===== src/rtl/adc_sample_reader_pkg.sv =====
// Shared constants and FSM state encoding for the ADC sample reader.
// Build macro ADC_SAMPLE_AVG_EN (top level) enables 4-sample averaging.
package adc_sample_reader_pkg;

  localparam int ADC_DATA_W = 16;
  localparam int ADC_BITS   = 16;
  localparam int ACC_W      = 18;
  localparam int RISE_CNT_W = $clog2(ADC_BITS + 1);

  typedef enum logic [2:0] {
    ST_IDLE   = 3'd0,
    ST_CONVST = 3'd1,
    ST_WAIT   = 3'd2,
    ST_SHIFT  = 3'd3,
    ST_DONE   = 3'd4
  } state_t;

endpackage


===== src/rtl/adc_sample_reader_sclk_gen.sv =====
// Serial clock generator: divides clk by CLK_DIV per half-period while run is high,
// strobes each sclk rise, and flags the falling edge that follows the last rise.
module adc_sample_reader_sclk_gen
  import adc_sample_reader_pkg::*;
#(
  parameter int CLK_DIV = 2
) (
  input  logic clk,
  input  logic rstn,
  input  logic run,
  output logic sclk,
  output logic rise,
  output logic frame_done
);

  localparam int DIV_W = (CLK_DIV > 1) ? $clog2(CLK_DIV) : 1;

  logic [DIV_W-1:0]      div_cnt_r;
  logic [RISE_CNT_W-1:0] rise_cnt_r;
  logic                  sclk_r;
  logic                  toggle_s;

  assign toggle_s   = run && (div_cnt_r == DIV_W'(CLK_DIV - 1));
  assign rise       = toggle_s && !sclk_r;
  assign frame_done = toggle_s && sclk_r && (rise_cnt_r == RISE_CNT_W'(ADC_BITS));
  assign sclk       = sclk_r;

  // Divider, sclk level and rise count; everything restarts whenever run drops.
  always_ff @(posedge clk or negedge rstn) begin
    if (!rstn) begin
      div_cnt_r  <= '0;
      rise_cnt_r <= '0;
      sclk_r     <= 1'b0;
    end else if (!run) begin
      div_cnt_r  <= '0;
      rise_cnt_r <= '0;
      sclk_r     <= 1'b0;
    end else if (toggle_s) begin
      div_cnt_r <= '0;
      sclk_r    <= !sclk_r;
      if (!sclk_r) begin
        rise_cnt_r <= rise_cnt_r + RISE_CNT_W'(1);
      end
    end else begin
      div_cnt_r <= div_cnt_r + DIV_W'(1);
    end
  end

endmodule


===== src/rtl/adc_sample_reader.sv =====
// Periodic ADC conversion sequencer: convst pulse, conversion wait, 16-bit serial read.
// Define ADC_SAMPLE_AVG_EN to publish the truncated mean of every four conversions.
module adc_sample_reader
  import adc_sample_reader_pkg::*;
#(
  parameter int CLK_DIV       = 2,
  parameter int CONVST_CYCLES = 4,
  parameter int CONV_WAIT     = 50,
  parameter int SAMPLE_PERIOD = 1000
) (
  input  logic                  clk,
  input  logic                  rstn,
  input  logic                  enable,
  input  logic                  clear_overrun,
  input  logic                  adc_sdo,
  output logic                  adc_convst,
  output logic                  adc_csn,
  output logic                  adc_sclk,
  output logic [ADC_DATA_W-1:0] adc_data,
  output logic                  adc_data_valid,
  output logic                  busy,
  output logic                  sample_overrun
);

  localparam int PER_W    = $clog2(SAMPLE_PERIOD);
  localparam int STEP_MAX = (CONVST_CYCLES > CONV_WAIT) ? CONVST_CYCLES : CONV_WAIT;
  localparam int STEP_W   = (STEP_MAX > 1) ? $clog2(STEP_MAX) : 1;

  state_t                state_r, state_n;
  logic [PER_W-1:0]      per_cnt_r;
  logic [STEP_W-1:0]     step_cnt_r, step_cnt_n;
  logic [ADC_BITS-1:0]   shift_r;
  logic [ADC_DATA_W-1:0] data_r;
  logic                  tick_s, sclk_rise_s, frame_done_s;
  logic                  convst_r, csn_r, valid_r, busy_r, overrun_r;

  adc_sample_reader_sclk_gen #(.CLK_DIV(CLK_DIV)) u_sclk_gen (
    .clk        (clk),
    .rstn       (rstn),
    .run        (state_r == ST_SHIFT),
    .sclk       (adc_sclk),
    .rise       (sclk_rise_s),
    .frame_done (frame_done_s)
  );

  // Period counter rests at zero while disabled, so the first enabled cycle ticks.
  always_ff @(posedge clk or negedge rstn) begin
    if (!rstn) begin
      per_cnt_r <= '0;
    end else if (!enable || (per_cnt_r == PER_W'(SAMPLE_PERIOD - 1))) begin
      per_cnt_r <= '0;
    end else begin
      per_cnt_r <= per_cnt_r + PER_W'(1);
    end
  end

  assign tick_s = enable && (per_cnt_r == '0);

  // Next-state and phase counter.
  always_comb begin
    state_n    = state_r;
    step_cnt_n = step_cnt_r;
    case (state_r)
      ST_IDLE: begin
        if (tick_s) begin
          state_n    = ST_CONVST;
          step_cnt_n = '0;
        end else begin
          state_n = ST_IDLE;
        end
      end
      ST_CONVST: begin
        if (step_cnt_r == STEP_W'(CONVST_CYCLES - 1)) begin
          state_n    = ST_WAIT;
          step_cnt_n = '0;
        end else begin
          step_cnt_n = step_cnt_r + STEP_W'(1);
        end
      end
      ST_WAIT: begin
        if (step_cnt_r == STEP_W'(CONV_WAIT - 1)) begin
          state_n    = ST_SHIFT;
          step_cnt_n = '0;
        end else begin
          step_cnt_n = step_cnt_r + STEP_W'(1);
        end
      end
      ST_SHIFT: begin
        if (frame_done_s) begin
          state_n = ST_DONE;
        end else begin
          state_n = ST_SHIFT;
        end
      end
      ST_DONE: state_n = ST_IDLE;
      default: begin
        state_n    = ST_IDLE;
        step_cnt_n = '0;
      end
    endcase
  end

  // State plus pin outputs, registered from the next state so they align with it.
  always_ff @(posedge clk or negedge rstn) begin
    if (!rstn) begin
      state_r    <= ST_IDLE;
      step_cnt_r <= '0;
      convst_r   <= 1'b0;
      csn_r      <= 1'b1;
      busy_r     <= 1'b0;
    end else begin
      state_r    <= state_n;
      step_cnt_r <= step_cnt_n;
      convst_r   <= (state_n == ST_CONVST);
      csn_r      <= (state_n != ST_SHIFT);
      busy_r     <= (state_n != ST_IDLE);
    end
  end

  // Shift register captures sdo on the cycle that raises sclk, MSB first.
  always_ff @(posedge clk or negedge rstn) begin
    if (!rstn) begin
      shift_r <= '0;
    end else if (sclk_rise_s) begin
      shift_r <= {shift_r[ADC_BITS-2:0], adc_sdo};
    end
  end

  // Overrun is sticky; a new overrun outranks a clear in the same cycle.
  always_ff @(posedge clk or negedge rstn) begin
    if (!rstn) begin
      overrun_r <= 1'b0;
    end else if (tick_s && (state_r != ST_IDLE)) begin
      overrun_r <= 1'b1;
    end else if (clear_overrun) begin
      overrun_r <= 1'b0;
    end
  end

`ifdef ADC_SAMPLE_AVG_EN
  logic [ACC_W-1:0] acc_r;
  logic [ACC_W-1:0] acc_sum_s;
  logic [1:0]       avg_cnt_r;
  logic             enable_d_r;

  assign acc_sum_s = acc_r + ACC_W'(shift_r);

  // Accumulate four conversions, publish sum/4, restart on enable fall.
  always_ff @(posedge clk or negedge rstn) begin
    if (!rstn) begin
      acc_r      <= '0;
      avg_cnt_r  <= 2'd0;
      enable_d_r <= 1'b0;
      data_r     <= '0;
      valid_r    <= 1'b0;
    end else begin
      enable_d_r <= enable;
      valid_r    <= 1'b0;
      if (state_n == ST_DONE) begin
        if (avg_cnt_r == 2'd3) begin
          data_r    <= acc_sum_s[ACC_W-1:2];
          valid_r   <= 1'b1;
          acc_r     <= '0;
          avg_cnt_r <= 2'd0;
        end else begin
          acc_r     <= acc_sum_s;
          avg_cnt_r <= avg_cnt_r + 2'd1;
        end
      end else if (enable_d_r && !enable) begin
        acc_r     <= '0;
        avg_cnt_r <= 2'd0;
      end
    end
  end
`else
  // Every completed frame is published for exactly the DONE cycle.
  always_ff @(posedge clk or negedge rstn) begin
    if (!rstn) begin
      data_r  <= '0;
      valid_r <= 1'b0;
    end else begin
      valid_r <= (state_n == ST_DONE);
      if (state_n == ST_DONE) begin
        data_r <= shift_r;
      end
    end
  end
`endif

  assign adc_convst     = convst_r;
  assign adc_csn        = csn_r;
  assign adc_data       = data_r;
  assign adc_data_valid = valid_r;
  assign busy           = busy_r;
  assign sample_overrun = overrun_r;

endmodule

===== config.mk =====
export PLATFORM = ihp-sg13g2
export DESIGN_NAME = adc_sample_reader
export DESIGN_NICKNAME = d
export VERILOG_FILES = /design/src/rtl/adc_sample_reader_pkg.sv /design/src/rtl/adc_sample_reader_sclk_gen.sv /design/src/rtl/adc_sample_reader.sv
export SDC_FILE = /design/constraint.sdc
export NUM_CORES = 1
export LEC_CHECK = 0
export BUFFER_PORTS_ARGS = -buffer_cell sg13g2_buf_2
export CORE_MARGIN = 17
export CORE_UTILIZATION = 62
export DETAILED_ROUTE_END_ITERATION = 8
export PLACE_DENSITY = 0.86
export SLEW_MARGIN = 20
export SYNTH_ARGS = -nofsm -noshare
export SYNTH_HDL_FRONTEND = slang
export SYNTH_SLANG_ARGS = --single-unit

===== constraint.sdc =====
create_clock -name clk -period 2.45 [get_ports clk]
set_input_delay 0.49 -clock clk [delete_from_list [all_inputs] [get_ports clk]]
set_output_delay 0.49 -clock clk [all_outputs]
set_load 0.02 [all_outputs]

==> results of run 1 <==
[layer usage]
metal | up-vias | track usage (%) | wire [um]
Metal1 | 990 | - | -
Metal2 | 839 | 19.33 | 4270
Metal3 | 45 | 10.97 | 3038
Metal4 | 2 | 0.4294 | 276
Metal5 | - | 0 | 17
[worst max path at each step]
stage          depth (start not counted)                         from                  endpoint
2_1_floorplan                          4  u_sclk_gen.sclk$_DFFE_PN0P_  adc_data[10]$_DFFE_PN0P_
6_report                               5         state_r[0]$_DFF_PN0_   shift_r[15]$_DFFE_PN0P_
3_3_place_gp                           5         state_r[0]$_DFF_PN0_    shift_r[2]$_DFFE_PN0P_
4_1_cts                                5         state_r[0]$_DFF_PN0_   shift_r[15]$_DFFE_PN0P_
5_1_grt                                5         state_r[0]$_DFF_PN0_   shift_r[15]$_DFFE_PN0P_
3_5_place_dp                           5         state_r[0]$_DFF_PN0_    shift_r[4]$_DFFE_PN0P_
[cells in the mapped netlist]
master,count
or2_1,3
dfrbpq_1,62
nor2b_1,4
xnor2_1,3
nand3_1,6
o21ai_1,9
buf_4,1
buf_1,6
or3_1,1
nor4_1,5
nand4_1,4
and2_1,5
inv_1,8
mux2_1,33
nor4_2,1
xor2_1,11
nor2_1,23
buf_8,2
nand2b_1,7
a22oi_1,3
nand3b_1,4
a221oi_1,4
or4_1,2
and4_1,5
a21o_1,6
nor2_2,1
nand2_1,8
nor3_1,7
a21oi_1,3
[sequential cells by signal (all words and copies together), names as in the netlist]
register,count
u_sclk_gen.rise_cnt_r,5
state_r,3
adc_csn,1
adc_data,16
shift_r,16
sample_overrun,1
u_sclk_gen.div_cnt_r,1
u_sclk_gen.sclk,1
per_cnt_r,10
step_cnt_r,6
adc_convst,1
busy,1
[through the flow]
stage	instances	total power, mW
final	289	2.164
after detailed placement	270	1.410
after floorplan	237	1.388
after global routing	289	2.230
after global placement	270	1.409
after CTS	289	2.174
[power by group]
group,switching (mW),internal (mW)
Combinational,0.0220,0.0110
Sequential,0.00502,1.36
Clock,0.274,0.493
Total,0.301,1.86
[cells by family after synthesis]
kind of cell / Yosys count
muxes: 33
and+or+nand+nor: 86
buffers and inverters: 17
AOI/OAI and AO/OA: 25
DFF: 62
xor gates and xnor gates: 14
[area by class of cell]
cell class | count | area (um2) | area share, %
Timing Repair Buffer | 42 | 352.0 | 6.149
Clock buffer | 17 | 391.9 | 6.846
Multi-Input combinational cell | 158 | 1889 | 33.00
Clock inverter | 2 | 10.89 | 0.1902
Sequential cell | 62 | 3037 | 53.06
Inverter | 8 | 43.55 | 0.7607
[critical path, cell delays in order, from the launching register on]
cell      delay [ns]
dfrbpq_1        0.25
nand3b_1        0.27
buf_1           0.22
nor2_2          0.09
buf_1           0.23
mux2_1          0.22
==> metrics.yaml, run 1 <==
floorplanning:
  die_area_mm2: 0.01549
  initial_utilization_pct: 65.03
  fp.dieW_um: 124.5
  core_mm2: 0.007804
  nWellTaps: 0
  die_h_um: 124.5
  rows: 23
  ios: 27
routing:
  num_vias: 1876
  vias_per_cell: 6.491
  route.detailed.drc: 0
  drt_iter0_markers: 181
  drtPass1Iterations: 4
  antenna_left: 0
  wl_mm: 7.603
  wire_per_inst_um: 26.31
logic_synthesis:
  yosysSeqAreaShare_pct: 59.85
  synth.area.top_cells: "dfrbpq_1, mux2_1, nor2_1, xor2_1, o21ai_1"
  avgSynthCellArea_um2: 21.41
  yosys_warnings: 1
  synth_top_area_share_pct: 59.85
  muxShareOfSynthArea_pct: 11.80
  synth_simple_gate_area_share_pct: 15.98
  synth.largest_area_cell: "dfrbpq_1"
  ys_ff_latch: 62
  synthCells: 237
  synth.cell_area_mm2: 0.005075
  synthXorXnorAreaFrac_pct: 4.004
  synth-compound-area-share_pct: 5.432
  synthesis.nets: 242
  synth_comb_area_leader: "simple AND/OR/NAND/NOR gates"
  synth_cell_types: 29
critical_path:
  worstPathArrival_ns: 1.61
  cp-end-kind: "flop"
  worst_r2r_path_depth: 5
  cp_max_fo: 8
  r2r_slack_ns: 1.05
  critPathKind: "reg -> reg"
  timing.rr.end: "shift_r[15]$_DFFE_PN0P_"
  critPathLaunchType: "flop"
  required_ns: 2.66
  reg2reg_from: "state_r[0]$_DFF_PN0_"
timing:
  rsz0062_at_grt: "no"
  slew_headroom_pct: 87.10
  whs_ns: 0.2980
  setup_viol: 0
  hold_viol_final: 0
  period_needed_ns: 1.398
  worst_pin_slew_ns: 0.3234
  tns_ns: 0
  fmax_mhz: 715.4
  finClkSkew_ns: 0.002259
  fanout_violations: 1
  finalCritPeriodShare_pct: 57.06
  drv_slew: 0
  setup_slack_ns: 1.052
power_and_ir_drop:
  vdd_drop_max_mv: 2.492
  leakagePower_nw: 169.8
  p_per_area_mw_per_mm2: 378.1
grt:
  grt_max_degree: 17
  grt_pass1_vias: 2064
  grt_antenna_before_repair: 0
  grt_pass1_wl_mm: 12.66
  grt.overflow.total: 0
  grt_usage_pct: 7.397
placed_design:
  postPlaceCellArea_mm2: 0.005322
  port_buffers: 26
  dp_worst_setup_slack_ns: 1.085
  gp_congestion: 0.4563
  hpwl_mm: 5.502
final_layout:
  fill_cells: 317
  layout_common_cells: "dfrbpq_1, mux2_1, buf_2"
  drive_above_1_share_pct: 15.57
  antenna_cells: 0
  final_nets: 294
  post-route-cell-area_mm2: 0.005724
  areaGrowthSynthToFinish_pct: 12.80
  utilization_pct: 73.36
  layout_commonest_cell: "dfrbpq_1"
run:
  drv_cap: 0
clock_tree:
  ctsResizeCount: 0
  hold_buffers: 0
  insertion_delay_ns: 0.33
  htree_num_levels: 4
  cts_tree: "done"
  cts-root-buf: "buf_4"
  postCtsSetupBuffers: 0
  numCtsBuffers: 17
  cts.sinks: 62
  clkTransAtPathRegs_ns: 0.03
  clk_path_buf_depth: 2
worst_hold_path:
  hold_depth: 2
  min_path_type: "reg -> reg"
  hold_end: "sample_overrun$_DFFE_PN0P_"
  hp-start: "sample_overrun$_DFFE_PN0P_"
outcome:
  violations: "max-fanout violations"
  run_status: "finished, violations left"
Power figures use the tool's default switching activity.
==> run 2: changes to the inputs <==
- CORE_UTILIZATION: 62 -> 52
- PLACE_DENSITY: 0.86 -> 0.77
- clock period: 2.45 -> 1.15 ns (I/O delays scaled with it)
==> run 2 against run 1 <==
The run still ends with max-fanout violations unresolved. Worst setup slack got worse by 0.99 ns. Routed wire length is 2.1% lower. Clock power grew 130%. First-iteration DRC count fell by 32%. Global-route usage decreased by 0.92 points. Sequential share of layout area shrank 2.5 points. Via count up 2.9%. Register-to-register slack got worse by 0.99 ns. Maximum frequency increased by 28%. Clock skew grew 0.0029 ns. Core utilization down 8.7 points. Critical path type unchanged.
==> metrics.yaml, run 2 (synthesis results as in run 1) <==
run:
  drv_cap: 0
timing:
  slew_headroom_pct: 91.12
  whs_ns: 0.08075
  setup_slack_ns: 0.06141
  finalCritPeriodShare_pct: 94.66
  tns_ns: 0
  fanout_violations: 1
  fmax_mhz: 918.6
  period_needed_ns: 1.089
  hold_viol_final: 0
  finClkSkew_ns: 0.005158
  setup_viol: 0
  drv_slew: 0
  worst_pin_slew_ns: 0.2227
floorplanning:
  core_mm2: 0.009299
  fp.dieW_um: 132.8
  die_h_um: 132.8
  ios: 27
  nWellTaps: 0
  rows: 25
  initial_utilization_pct: 54.58
  die_area_mm2: 0.01763
critical_path:
  worstPathArrival_ns: 1.30
  critPathLaunchType: "flop"
  cp_max_fo: 8
  cp-end-kind: "flop"
  required_ns: 1.36
  critPathKind: "reg -> reg"
routing:
  num_vias: 1930
  wl_mm: 7.441
  antenna_left: 0
  wl_metal2_mm: 4.110
  wire_per_inst_um: 23.47
  wl_metal3_mm: 3.168
  vias_per_cell: 6.088
  drt_iter0_markers: 123
  drtPass1Iterations: 4
  wl_metal4_um: 162
  route.detailed.drc: 0
outcome:
  run_status: "finished, violations left"
  violations: "max-fanout violations"
clock_tree:
  htree_num_levels: 4
  insertion_delay_ns: 0.33
  clk_path_buf_depth: 2
  clkTransAtPathRegs_ns: 0.03
  numCtsBuffers: 17
  cts-root-buf: "buf_4"
  hold_buffers: 0
  cts.sinks: 62
  cts_tree: "done"
power_and_ir_drop:
  leakagePower_nw: 249.4
  p_per_area_mw_per_mm2: 796.1
  power.total_mw: 4.787
  vdd_drop_max_mv: 5.921
placed_design:
  postPlaceCellArea_mm2: 0.005454
  port_buffers: 26
  hpwl_mm: 5.194
  dp_cells: 281
  gp_congestion: 0.4533
  dp_worst_setup_slack_ns: 0.03137
final_layout:
  areaGrowthSynthToFinish_pct: 18.48
  finalNonFillerCells: 317
  drive_above_1_share_pct: 18.61
  layout_common_cells: "dfrbpq_1, mux2_1, buf_1"
  layout_commonest_cell: "dfrbpq_1"
  fill_cells: 422
  utilization_pct: 64.66
  final_nets: 309
  antenna_cells: 0
  post-route-cell-area_mm2: 0.006013
grt:
  grt_antenna_before_repair: 0
  grt_usage_pct: 6.475
  grt_pass1_vias: 2053
  grt.overflow.total: 0
  grt_pass1_wl_mm: 12.66
  grt_max_degree: 17
worst_hold_path:
  min_path_type: "in -> reg"
run 2: changes by cell type in the layout (fill, tap and decap cells not counted), sizes merged:
cell,before,now
buf,59,87
run 2: path summary, 6_finish.rpt:
kind | startpoint | endpoint | slack [ns] | cells after the start
min reg2reg | sample_overrun$_DFFE_PN0P_ | sample_overrun$_DFFE_PN0P_ | 0.30 | 2
max | state_r[2]$_DFF_PN0_ | adc_data[10]$_DFFE_PN0P_ | 0.06 | 4
min in group asynchronous | rstn | per_cnt_r[1]$_DFF_PN0_ | 0.14 | 1
max reg2reg | state_r[2]$_DFF_PN0_ | adc_data[10]$_DFFE_PN0P_ | 0.06 | 4
max in group asynchronous | rstn | adc_data[9]$_DFFE_PN0P_ | 0.64 | 3
min | enable | per_cnt_r[4]$_DFF_PN0_ | 0.08 | 2
run 2: report_power, final:
group          switching [mW]  internal [mW]
clock network           0.626           1.18
registers              0.0110           2.89
logic                  0.0471         0.0301
run 2: final cells by class:
class                      count  area [um2]  area share (%)
sequential                    62        3039           50.54
multi-input combinational    158        1911           31.77
inverter                       8       43.55          0.7242
clock buffer                  30       486.3           8.087
timing repair buffer          57       522.5           8.690
clock inverter                 2       10.89          0.1811
run 2: repair_timing:
item	CTS	global route
resized for setup	0	4
endpoints found under the setup margin	0	14
setup buffers	0	4
run 2: critical path: stages, from the launching register on:
cell and delay [ns]:
dfrbpq_1 0.17, nand3b_1 0.19, nor4_2 0.24, buf_4 0.19
mux2_1 0.17
run 2: metal layers:
metal / track usage (%) / part of all wire, % / vias to the layer above
Metal5: 0 / 0 / -
Metal4: 0.1862 / 2.2 / 0
Metal3: 10.03 / 43 / 35
Metal2: 16.47 / 55 / 863
Metal1: - / - / 1032
